`src/rtl/traffic_phase_timer_pkg.sv`:
```
// Shared traffic-light definitions: reset durations, config address map
// and the phase-vector helpers used by the light FSM and the phase timer.
package traffic_phase_timer_pkg;

    localparam int DUR_GREEN_RST  = 30;
    localparam int DUR_YELLOW_RST = 3;
    localparam int DUR_RED_RST    = 2;
    localparam int PED_MIN_DEF    = 5;

    typedef enum logic [1:0] {
        CFG_GREEN  = 2'd0,
        CFG_YELLOW = 2'd1,
        CFG_RED    = 2'd2,
        CFG_RSVD   = 2'd3
    } cfg_addr_e;

    typedef struct packed {
        logic green;
        logic yellow;
        logic red;
    } phase_t;

    function automatic logic phase_valid(input phase_t p);
        return $onehot(p);
    endfunction

endpackage

```
`src/rtl/traffic_phase_timer_down_counter.sv`:
```
// Seconds down-counter for the active phase: load, tick decrement and
// terminal-count detect (expire is combinational, registered by the caller).
module phase_down_counter #(
    parameter int DUR_W = 8
) (
    input  logic             clk,
    input  logic             rst,
    input  logic             load,
    input  logic [DUR_W-1:0] load_val,
    input  logic             hold,
    input  logic             tick,
    output logic [DUR_W-1:0] cnt,
    output logic             expire
);

    logic dec;

    // A load always wins over a coincident tick; hold freezes the count.
    assign dec    = !load && !hold && tick && (cnt != '0);
    assign expire = dec && (cnt == DUR_W'(1));

    always_ff @(posedge clk) begin
        if (rst) begin
            cnt <= '0;
        end else if (load) begin
            cnt <= load_val;
        end else if (dec) begin
            cnt <= cnt - DUR_W'(1);
        end
    end

endmodule

```
`src/rtl/traffic_phase_timer.sv`:
```
// Phase timer for the traffic-light FSM: per-phase programmable durations,
// entry detection, pedestrian shortening of green and expiry pulses.
module traffic_phase_timer
    import traffic_phase_timer_pkg::*;
#(
    parameter int DUR_W   = 8,
    parameter int PED_MIN = PED_MIN_DEF
) (
    input  logic             clk,
    input  logic             rst,
    input  logic             tick,
    input  logic             state_green,
    input  logic             state_yellow,
    input  logic             state_red,
    input  logic             cfg_we,
    input  logic [1:0]       cfg_addr,
    input  logic [DUR_W-1:0] cfg_data,
    input  logic             ped_req,
    output logic             green_end,
    output logic             yellow_end,
    output logic             red_end,
    output logic [DUR_W-1:0] cnt_remain,
    output logic             ped_pending,
    output logic             cfg_err,
    output logic             state_err
);

    localparam logic [DUR_W-1:0] PED_MIN_V = DUR_W'(PED_MIN);

    phase_t           phase;
    phase_t           prev;
    logic             valid;
    logic             entry;
    logic [DUR_W-1:0] dur_green;
    logic [DUR_W-1:0] dur_yellow;
    logic [DUR_W-1:0] dur_red;
    logic [DUR_W-1:0] cfg_val;
    logic [DUR_W-1:0] entry_dur;
    logic             ped_short;
    logic             ped_short_done;
    logic             cnt_load;
    logic [DUR_W-1:0] cnt_load_val;
    logic             expire;

    assign phase = {state_green, state_yellow, state_red};
    assign valid = phase_valid(phase);
    assign entry = valid && (phase != prev);

    // prev only tracks valid vectors so a glitch back to the same phase is not an entry
    always_ff @(posedge clk) begin
        if (rst) begin
            prev <= '0;
        end else if (valid) begin
            prev <= phase;
        end
    end

    assign cfg_val = (cfg_data == '0) ? DUR_W'(1) : cfg_data;

    always_ff @(posedge clk) begin
        if (rst) begin
            dur_green  <= DUR_W'(DUR_GREEN_RST);
            dur_yellow <= DUR_W'(DUR_YELLOW_RST);
            dur_red    <= DUR_W'(DUR_RED_RST);
            cfg_err    <= 1'b0;
        end else begin
            cfg_err <= cfg_we && ((cfg_addr == CFG_RSVD) || (cfg_data == '0));
            if (cfg_we) begin
                case (cfg_addr)
                    CFG_GREEN:  dur_green  <= cfg_val;
                    CFG_YELLOW: dur_yellow <= cfg_val;
                    CFG_RED:    dur_red    <= cfg_val;
                    default:    ;
                endcase
            end
        end
    end

    always_comb begin
        entry_dur = dur_red;
        if (phase.green) begin
            entry_dur = dur_green;
        end else if (phase.yellow) begin
            entry_dur = dur_yellow;
        end
    end

    // ped_req is folded in directly so the shortening lands the cycle after the request
    assign ped_short = valid && !entry && phase.green && !ped_short_done
                     && (ped_pending || ped_req) && (cnt_remain > PED_MIN_V);

    always_ff @(posedge clk) begin
        if (rst) begin
            ped_pending    <= 1'b0;
            ped_short_done <= 1'b0;
        end else begin
            if (ped_req) begin
                ped_pending <= 1'b1;
            end else if (entry && phase.red) begin
                ped_pending <= 1'b0;
            end
            if (entry) begin
                ped_short_done <= 1'b0;
            end else if (ped_short) begin
                ped_short_done <= 1'b1;
            end
        end
    end

    assign cnt_load     = entry || ped_short;
    assign cnt_load_val = entry ? entry_dur : PED_MIN_V;

    phase_down_counter #(
        .DUR_W (DUR_W)
    ) u_cnt (
        .clk      (clk),
        .rst      (rst),
        .load     (cnt_load),
        .load_val (cnt_load_val),
        .hold     (!valid),
        .tick     (tick),
        .cnt      (cnt_remain),
        .expire   (expire)
    );

    always_ff @(posedge clk) begin
        if (rst) begin
            green_end  <= 1'b0;
            yellow_end <= 1'b0;
            red_end    <= 1'b0;
            state_err  <= 1'b0;
        end else begin
            green_end  <= expire && phase.green;
            yellow_end <= expire && phase.yellow;
            red_end    <= expire && phase.red;
            state_err  <= !valid;
        end
    end

endmodule

```
`config.mk`:
```
export PLATFORM = ihp-sg13g2
export DESIGN_NAME = traffic_phase_timer
export DESIGN_NICKNAME = d
export VERILOG_FILES = /design/src/rtl/traffic_phase_timer_pkg.sv /design/src/rtl/traffic_phase_timer_down_counter.sv /design/src/rtl/traffic_phase_timer.sv
export SDC_FILE = /design/constraint.sdc
export NUM_CORES = 1
export LEC_CHECK = 0
export BUFFER_PORTS_ARGS = -buffer_cell sg13g2_buf_2
export CAP_MARGIN = 20
export CELL_PAD_IN_SITES_DETAIL_PLACEMENT = 1
export CELL_PAD_IN_SITES_GLOBAL_PLACEMENT = 1
export CORE_MARGIN = 22
export CORE_UTILIZATION = 46
export DETAILED_ROUTE_END_ITERATION = 8
export HOLD_SLACK_MARGIN = 0.02
export PLACE_DENSITY_LB_ADDON = 0.1
export SLEW_MARGIN = 20
export SYNTH_ARGS = -nofsm -noshare
export SYNTH_HDL_FRONTEND = slang
export SYNTH_HIERARCHICAL = 1
export SYNTH_SLANG_ARGS = --single-unit
```
`constraint.sdc`:
```
create_clock -name clk -period 1.5 [get_ports clk]
set_input_delay 0.075 -clock clk [delete_from_list [all_inputs] [get_ports clk]]
set_output_delay 0.075 -clock clk [all_outputs]
set_load 0.1 [all_outputs]
```
==> results of run 1 <==
[registers in the layout, summed over array words and instances (netlist names)]
signal          count
dur_red             8
dur_yellow          8
prev                3
green_end           1
state_err           1
red_end             1
dur_green           8
ped_pending         1
u_cnt/cnt           8
cfg_err             1
ped_short_done      1
yellow_end          1
[cells in the mapped netlist (2+ instances only)]
master / n
nand2_1: 43
dfrbpq_1: 42
a21oi_1: 29
nor2_1: 17
mux2_1: 16
o21ai_1: 16
nand2b_1: 15
inv_1: 9
or2_1: 9
and2_1: 8
buf_1: 8
nor3_1: 8
nand3_1: 6
nor2b_1: 5
nand3b_1: 4
buf_2: 3
nand4_1: 3
nor4_1: 3
nor4_2: 3
xor2_1: 3
a22oi_1: 2
and4_1: 2
buf_4: 2
buf_8: 2
nor2b_2: 2
tiehi: 2
[routing by layer]
layer	track usage	wire [um]
Metal4	0	64
Metal2	0.156	4630
Metal5	0	7
Metal3	0.0911	3510
[per-stage QoR]
| stage | hold slack, ns | power [uW] | instances | util | worst slack, ns |
|---|---|---|---|---|---|
| after detailed placement | 0.252 | 2040 | 342 | 0.531 | 0.175 |
| after global placement | 0.249 | 2030 | 342 | 0.531 | 0.209 |
| after CTS | 0.0217 | 2540 | 358 | 0.551 | 0.176 |
| after global routing | 0.0211 | 2620 | 358 | 0.551 | 0.0447 |
| after floorplan | 0.128 | 1930 | 309 | - | 0.00922 |
| final | 0.0318 | 2520 | 358 | 0.551 | 0.172 |
[final cells by class]
type	count	area (sq um)	share of cell area
sequential	42	2060	0.412
multi-input combinational	201	2000	0.400
timing repair buffer	49	423	0.0846
tie	42	305	0.0610
clock buffer	9	131	0.0261
inverter	9	49.0	0.00980
clock inverter	6	32.7	0.00653
[timing repair]
action | CTS | global route
hold buffers | 1 | 0
hold endpoints to repair | 1 | 0
gates resized for setup | 0 | 0
[power by group through the flow]
stage                     clock (uW)  combinational (uW)  sequential (uW)
after floorplan                    0                 224             1710
after global placement             0                 417             1610
after detailed placement           0                 422             1620
after CTS                        519                 426             1600
after global routing             560                 463             1600
final                            498                 425             1600
[path summary, 6_finish.rpt]
check / cells after the start / endpoint / from / slack (ns)
max: 8 / red_end$_SDFF_PP0_ / u_cnt/cnt[5]$_SDFFE_PP0P_ / 0.17
max reg2reg: 8 / red_end$_SDFF_PP0_ / u_cnt/cnt[5]$_SDFFE_PP0P_ / 0.17
min: 2 / u_cnt/cnt[7]$_SDFFE_PP0P_ / rst / 0.03
min reg2reg: 2 / dur_red[5]$_SDFFE_PP0P_ / dur_red[5]$_SDFFE_PP0P_ / 0.30
[cells by family after synthesis]
family	count (synthesis)	synth area share
simple gates	132	0.277
compound gates	48	0.104
flops	42	0.480
buf+inv	24	0.0491
mux	17	0.0724
xor+xnor	4	0.0136
other cells	2	0.00339
==> summary.md, run 1 <==
| Metric | Value |
|---|---|
| Dominant synthesized flop cell | `dfrbpq_1` |
| Critical Path Most Common Cell | `nand2_1` |
| Max IR drop VDD | `~3700 uV` |
| CP max-delay cell | `dfrbpq_1` |
| Nets@finish | `372` |
| Global-route wire length before repair | `13.3 mm` |
| Maximum clock insertion buffer count | `2` |
| H-tree Lvls | `3` |
| Synth top area cells | `dfrbpq_1 48%, nand2_1 7.3%, mux2_1 6.8%` |
| Ports | `32` |
| Root buffer cell | `buf_4` |
| 1st-iter DRT viols | `roughly 110` |
| RD Place Congestion | `0.489` |
| Final min period | `1.33 ns` |
| CP top delay family | `simple AND/OR/NAND/NOR gates` |
| Internal Pwr Total | `1930 uW` |
| Worst-Skew Late Latency | `around 0.23 ns` |
| WP buf/inv | `0` |
| Worst path max stage delay | `roughly 0.24 ns` |
| P per Cell Area | `504 mW/mm^2` |
| Setup bufs post-CTS | `0` |
| Worst Max-Slew Pin Slew | `0.318 ns` |
| RSZ-0062 raised after global routing | `no` |
| Relative slew slack | `0.873` |
| Max-fanout violation count | `0` |
| Avg Vias per Cell | `5.54` |
| Critical path launch point type | `register` |
| Fill count | `between 600 and 700` |
| Post-DP HPWL | `between 6 and 7 mm` |
| Final Hold Fails | `0` |
| Wirelength, routed | `a little over 8 mm` |
| DP Area | `approximately 0.0048 sq mm` |
| Period utilization | `0.886` |
| Pins Over Slew Limit | `0` |
| Sink Count | `42` |
| Worst-path clk slew | `0.05 ns` |
| Crit-path cells | `nor4_1 > nand2_1 > nand2_1 > nand2_1 > nor2_1 > and4_1 > nor2b_1 > and2_1` |
| Setup TNS | `0 ns` |
| Synth area leader | `dfrbpq_1` |
| Sequential power share | `0.633` |
| Die width | `around 140 um` |
| Num CTS Buffers | `9` |
| Core ar. | `between 0.009 and 0.01 sq mm` |
| Port bufs | `31` |
| Sw frac | `0.232` |
| GRT Util Overall | `0.0598` |
| Clk pwr share | `0.198` |
| TritonRoute pass-1 iters | `4` |
| Post-Synthesis Cells | `approximately 270` |
| CP Data Required Time | `1.61 ns` |
| Total grt overflow | `0` |
| Yosys synthesis warning count | `4` |
| N_taps | `0` |
| Crit end category | `register` |
| Net Sw Power | `between 500 and 600 uW` |
| DRC errors left | `0` |
| Largest net degree at the start of global routing | `9` |
| Vias in the first global route | `between 2000 and 2500` |
| Die area | `between 0.015 and 0.02 sq mm` |
| Min-delay worst type | `in -> reg` |
| Synth top area share | `0.480` |
| Finished layout cell area | `around 0.0050 sq mm` |
| Logic pwr share | `0.169` |
| Die Ht | `~140 um` |
| CP max FO | `7` |
| Pleak | `between 0.2 and 0.25 uW` |
| Commonest non-fill, non-tap cell in the layout | `nand2_1` |
| Via count | `a little under 2000` |
| DR WL/cell | `around 23 um` |
| CTS tree | `built` |
| Mean Syn Cell Area | `15.9 sq um` |
| Setup CP Type | `reg -> reg` |
| Synthesis-to-layout area growth | `16.7%` |
| Worst Skew | `about 0.0021 ns` |
| Initial antenna violation count | `0` |
| Initial Util | `0.472` |
| CP Data Arrival Time | `about 1.4 ns` |
| Antenna cell count | `0` |
| Routed Antenna Nets | `0` |
| Status | `finished, final reports clean` |
| MaxCap Viol Count | `0` |
| Netlist Area Pre-Place | `0.00428 sq mm` |
| Share of cells above drive strength 1 | `0.140` |
| Final setup violation count | `0` |
| Register area share after synthesis | `0.480` |
| Cell variety after synth | `33` |
| Most frequent cells in the layout | `43 x nand2_1, 42 x dfrbpq_1, 42 x tiehi` |
| Row count | `25` |
| Fmax | `0.753 GHz` |
| #FFs+latches synth | `42` |
(Power assumes the default switching activity.)
==> run 2, diff against run 1 <==
Settings changed: REMOVE_ABC_BUFFERS set to 1.
==> run 2 against run 1 <==
Compared with the run above: via count down 0.76%; non-clock buffer count up 2; sequential share of layout area is 0.22 points lower; critical path depth unchanged; first-iteration DRC count is 13% lower; final area increased by 0.54%.
==> summary.md, run 2 (synthesis results as in run 1) <==
| Metric | Value |
|---|---|
| DR WL/cell | `around 23 um` |
| Nets@finish | `374` |
| Total grt overflow | `0` |
| Crit-path cells | `nor4_1 > nand2_1 > nand2_1 > nand2_1 > nor2_2 > and4_1 > nor2b_1 > and2_1` |
| Vias in the first global route | `between 2000 and 2500` |
| CP Data Required Time | `1.62 ns` |
| Final Hold Fails | `0` |
| Wire length on Metal2 | `about 4.7 mm` |
| Port bufs | `31` |
| Sink Count | `between 40 and 50` |
| Num CTS Buffers | `9` |
| Critical Path Most Common Cell | `nand2_1` |
| GRT Util Overall | `0.0599` |
| Via count | `roughly 2000` |
| Placed insts | `343` |
| Share of cells above drive strength 1 | `0.142` |
| Final Power | `approximately 2500 uW` |
| Crit end category | `register` |
| Antenna cell count | `0` |
| Max IR drop VDD | `approximately 3800 uV` |
| Root buffer cell | `buf_4` |
| DRC errors left | `0` |
| Worst path max stage delay | `0.23 ns` |
| N_taps | `0` |
| Worst Skew | `about 0.0037 ns` |
| Global-route wire length before repair | `13.1 mm` |
| CP max-delay cell | `dfrbpq_1` |
| Worst-path clk slew | `about 0.050 ns` |
| Period utilization | `0.904` |
| Initial antenna violation count | `0` |
| Largest net degree at the start of global routing | `9` |
| Setup CP Type | `reg -> reg` |
| Status | `finished, final reports clean` |
| 1st-iter DRT viols | `slightly below 100` |
| Routed Antenna Nets | `0` |
| Final min period | `~1.4 ns` |
| Pins Over Slew Limit | `0` |
| MaxCap Viol Count | `0` |
| Metal3 routed wirelength | `3.50 mm` |
| CTS tree | `built` |
| Commonest non-fill, non-tap cell in the layout | `nand2_1` |
| Synthesis-to-layout area growth | `17.3%` |
| Worst-Skew Late Latency | `about 0.23 ns` |
| Pleak | `0.237 uW` |
| Die Ht | `roughly 140 um` |
| Core ar. | `approximately 0.0091 sq mm` |
| Maximum clock insertion buffer count | `2` |
| RD Place Congestion | `between 0.4 and 0.5` |
| Top routing layer in use | `Metal4` |
| Most frequent cells in the layout | `43 x nand2_1, 42 x dfrbpq_1, 42 x tiehi` |
| Initial Util | `0.472` |
| Die width | `approximately 140 um` |
| Post-DP HPWL | `around 6.4 mm` |
| Critical path launch point type | `register` |
| Worst Setup Slack, final | `around 0.14 ns` |
| Max-fanout violation count | `0` |
| Min-delay worst type | `in -> reg` |
| R2r setup slk | `0.14 ns` |
| Ports | `32` |
| Die area | `0.0197 sq mm` |
| H-tree Lvls | `3` |
| Worst Max-Slew Pin Slew | `between 0.3 and 0.4 ns` |
| Pre-CTS setup slack | `between 0.1 and 0.15 ns` |
| TritonRoute pass-1 iters | `4` |
| Final setup violation count | `0` |
| CP max FO | `5` |
| P per Cell Area | `about 500 mW/mm^2` |
| Wirelength, routed | `8.20 mm` |
| Layout Cells excl Fill | `360` |
| Avg Vias per Cell | `5.46` |
| Relative slew slack | `0.875` |
| Fmax | `0.737 GHz` |
| Row count | `25` |
| Metal4 WL | `14 um` |
| CP Data Arrival Time | `approximately 1.5 ns` |
## run 2: cell count changes in the layout (fill, tap and decap cells not counted), sizes merged
cell,delta
dlygate4sd3,+1
buf,+1
## run 2: layout make-up
cell class | count | area, sq um
clock inverters | 6 | 32.7
tie cells | 42 | 305
clock buffers | 9 | 131
repair buffers | 51 | 446
multi-input cells | 201 | 2000
fillers | 646 | 4050
inverters | 9 | 49.0
flip-flops and latches | 42 | 2060
## run 2: timing repair
item / CTS / global route
hold buffers: 2 / 0
gates resized for setup: 0 / 1
hold endpoints to repair: 2 / 0
setup endpoints to repair: 0 / 3
setup buffers: 0 / 0
## run 2: power breakdown
part / switching, uW / internal, uW
registers: 36.2 / 1560
clock network: 275 / 233
logic: 281 / 144
total: 592 / 1940
## run 2: critical path: cells and delay by family, from the launching register on
kind             cells  cell delay (ns)
and+or+nand+nor      8             1.02
DFF                  1             0.23
## run 2: final timing paths
check	startpoint	end	cells after the start
min	cfg_data[2]	dur_red[2]$_SDFFE_PP0P_	3
min reg2reg	ped_short_done$_SDFFE_PP0P_	ped_short_done$_SDFFE_PP0P_	2
max	u_cnt/cnt[3]$_SDFFE_PP0P_	yellow_end$_SDFF_PP0_	8
max reg2reg	u_cnt/cnt[3]$_SDFFE_PP0P_	yellow_end$_SDFF_PP0_	8
## run 2: metrics by stage
step,TNS (ns),hold slack [ns],area [sq um],utilization
finish,0,0.0299,5030,0.554
global route,-0.00136,0.0234,5030,0.554
CTS,0,0.0286,5020,0.554
detailed placement,0,0.232,4830,0.532
global placement,0,0.237,4830,0.532
floorplan,-0.0844,0.128,4410,-
## run 2: per-layer routing
metal	track usage	vias to the layer above
Metal3	0.0904	7
Metal1	-	1073
Metal4	0	0
Metal5	0	-
Metal2	0.158	887
==> run 3, diff against run 2 <==
Settings changed: PLACE_DENSITY_LB_ADDON 0.1 to 0.25.
==> run 3 against run 2 <==
Compared with the run above: first-iteration DRC count up 15%; final area about the same; fmax down 2.1%; via count up 3.3%; register-to-register slack worse by 0.03 ns; critical path depth up 1; combinational power up 2%; die area unchanged; core utilization about the same; final cell count up 0.28%; count of clock-buffer cells in the layout unchanged; clock power about the same; largest cell class unchanged; highest routed layer unchanged.
==> summary.md, run 3 (synthesis results as in run 1) <==
| Metric | Value |
|---|---|
| Avg Vias per Cell | `approximately 5.6` |
| CP Data Arrival Time | `around 1.5 ns` |
| DR WL/cell | `approximately 24 um` |
| Min-delay worst type | `in -> reg` |
| WP buf/inv | `3` |
| 1st-iter DRT viols | `112` |
| Wire length on Metal2 | `roughly 4.8 mm` |
| Critical Path Most Common Cell | `nand2_1` |
| RD Place Congestion | `roughly 0.48` |
| Period utilization | `0.924` |
| Wirelength, routed | `around 8.5 mm` |
| Share of cells above drive strength 1 | `0.139` |
| Nets@finish | `375` |
| Final Power | `2540 uW` |
| Via count | `roughly 2000` |
| Pleak | `roughly 0.23 uW` |
| Worst Max-Slew Pin Slew | `approximately 0.32 ns` |
| Row count | `25` |
| GRT Util Overall | `0.0618` |
| CP max-delay cell | `dfrbpq_1` |
| Largest net degree at the start of global routing | `9` |
| TritonRoute pass-1 iters | `4` |
| Worst-path clk slew | `around 0.050 ns` |
| Core ar. | `between 0.009 and 0.01 sq mm` |
| Initial antenna violation count | `0` |
| Crit end category | `register` |
| Fin Hold WS | `between 0.03 and 0.04 ns` |
| Max-fanout violation count | `0` |
| Die width | `141 um` |
| Relative slew slack | `0.872` |
| P per Cell Area | `505 mW/mm^2` |
| Total grt overflow | `0` |
| Pins Over Slew Limit | `0` |
| Maximum clock insertion buffer count | `2` |
| Global-route wire length before repair | `around 14 mm` |
| Worst path max stage delay | `approximately 0.23 ns` |
| Ports | `32` |
| Worst Skew | `between 0.004 and 0.005 ns` |
| Final Hold Fails | `0` |
| Synthesis-to-layout area growth | `17.4%` |
| Final min period | `approximately 1.4 ns` |
| Crit-path cells | `nor4_1 > nand2_1 > nand2_1 > nand2_1 > buf_1 > inv_1 > buf_2 > o21ai_1 > a21oi_1` |
| Metal3 routed wirelength | `around 3.7 mm` |
| CP Data Required Time | `about 1.6 ns` |
| DRC errors left | `0` |
| Critical path launch point type | `register` |
| N_taps | `0` |
| Max IR drop VDD | `roughly 3200 uV` |
| Commonest non-fill, non-tap cell in the layout | `nand2_1` |
| Root buffer cell | `buf_4` |
| Num CTS Buffers | `9` |
| Die area | `0.0197 sq mm` |
| Routed Antenna Nets | `0` |
| Die Ht | `around 140 um` |
| H-tree Lvls | `3` |
| CP top delay family | `simple AND/OR/NAND/NOR gates` |
| Setup CP Type | `reg -> reg` |
| Setup TNS | `0 ns` |
| Top routing layer in use | `Metal4` |
| MaxCap Viol Count | `0` |
| Post-DP HPWL | `around 6.6 mm` |
| Port bufs | `31` |
| Vias in the first global route | `roughly 2200` |
| Fmax | `approximately 0.72 GHz` |
| Initial Util | `0.472` |
| Status | `finished, final reports clean` |
| Most frequent cells in the layout | `43 x nand2_1, 42 x dfrbpq_1, 42 x tiehi` |
| CTS tree | `built` |
| CP max FO | `6` |
| Metal4 WL | `96 um` |
| Sink Count | `42` |
| Worst-Skew Late Latency | `between 0.2 and 0.25 ns` |
| Antenna cell count | `0` |
| Final setup violation count | `0` |
## run 3: worst register-to-register path, stage by stage, from the launching register on
cell	delay [ns]
dfrbpq_1	0.23
nor4_1	0.19
nand2_1	0.13
nand2_1	0.06
nand2_1	0.10
buf_1	0.15
inv_1	0.11
buf_2	0.14
o21ai_1	0.09
a21oi_1	0.06
## run 3: final timing paths
| path | from | to | depth (start not counted) | slack, ns |
|---|---|---|---|---|
| max | u_cnt/cnt[7]$_SDFFE_PP0P_ | u_cnt/cnt[4]$_SDFFE_PP0P_ | 9 | 0.11 |
| min reg2reg | dur_red[7]$_SDFFE_PP0P_ | dur_red[7]$_SDFFE_PP0P_ | 2 | 0.30 |
| min | cfg_data[2] | dur_red[2]$_SDFFE_PP0P_ | 3 | 0.03 |
| max reg2reg | u_cnt/cnt[7]$_SDFFE_PP0P_ | u_cnt/cnt[4]$_SDFFE_PP0P_ | 9 | 0.11 |
## run 3: area by class of cell
type                            count  area (sq um)
Fill cell                         657          4040
Sequential cell                    42          2060
Multi-Input combinational cell    201          2000
Timing Repair Buffer               52           454
Tie cell                           42           305
Clock buffer                        9           131
Inverter                            9          49.0
Clock inverter                      6          32.7
## run 3: per-stage QoR
| stage | worst slack, ns | util | std cells | cell area (sq um) |
|---|---|---|---|---|
| detailed placement | 0.125 | 0.532 | 343 | 4820 |
| finish | 0.115 | 0.554 | 361 | 5030 |
| global placement | 0.172 | 0.532 | 343 | 4820 |
| global route | -0.0197 | 0.554 | 361 | 5030 |
| CTS | 0.0939 | 0.553 | 360 | 5020 |
| floorplan | -0.0281 | - | 294 | 4410 |
## run 3: what timing repair did
action,in CTS,in global routing
endpoints found under the setup margin,0,6
resized for setup,0,1
setup buffers,0,1
hold buffers,2,0
endpoints found under the hold margin,2,0
## run 3: power breakdown
part / switching, uW / internal [uW]
Combinational: 285 / 148
Sequential: 37.0 / 1560
Clock: 278 / 233
## run 3: metal layers
metal | vias to the layer above | track usage
Metal5 | - | 0
Metal1 | 1077 | -
Metal2 | 941 | 0.166
Metal4 | 0 | 0
Metal3 | 14 | 0.0908
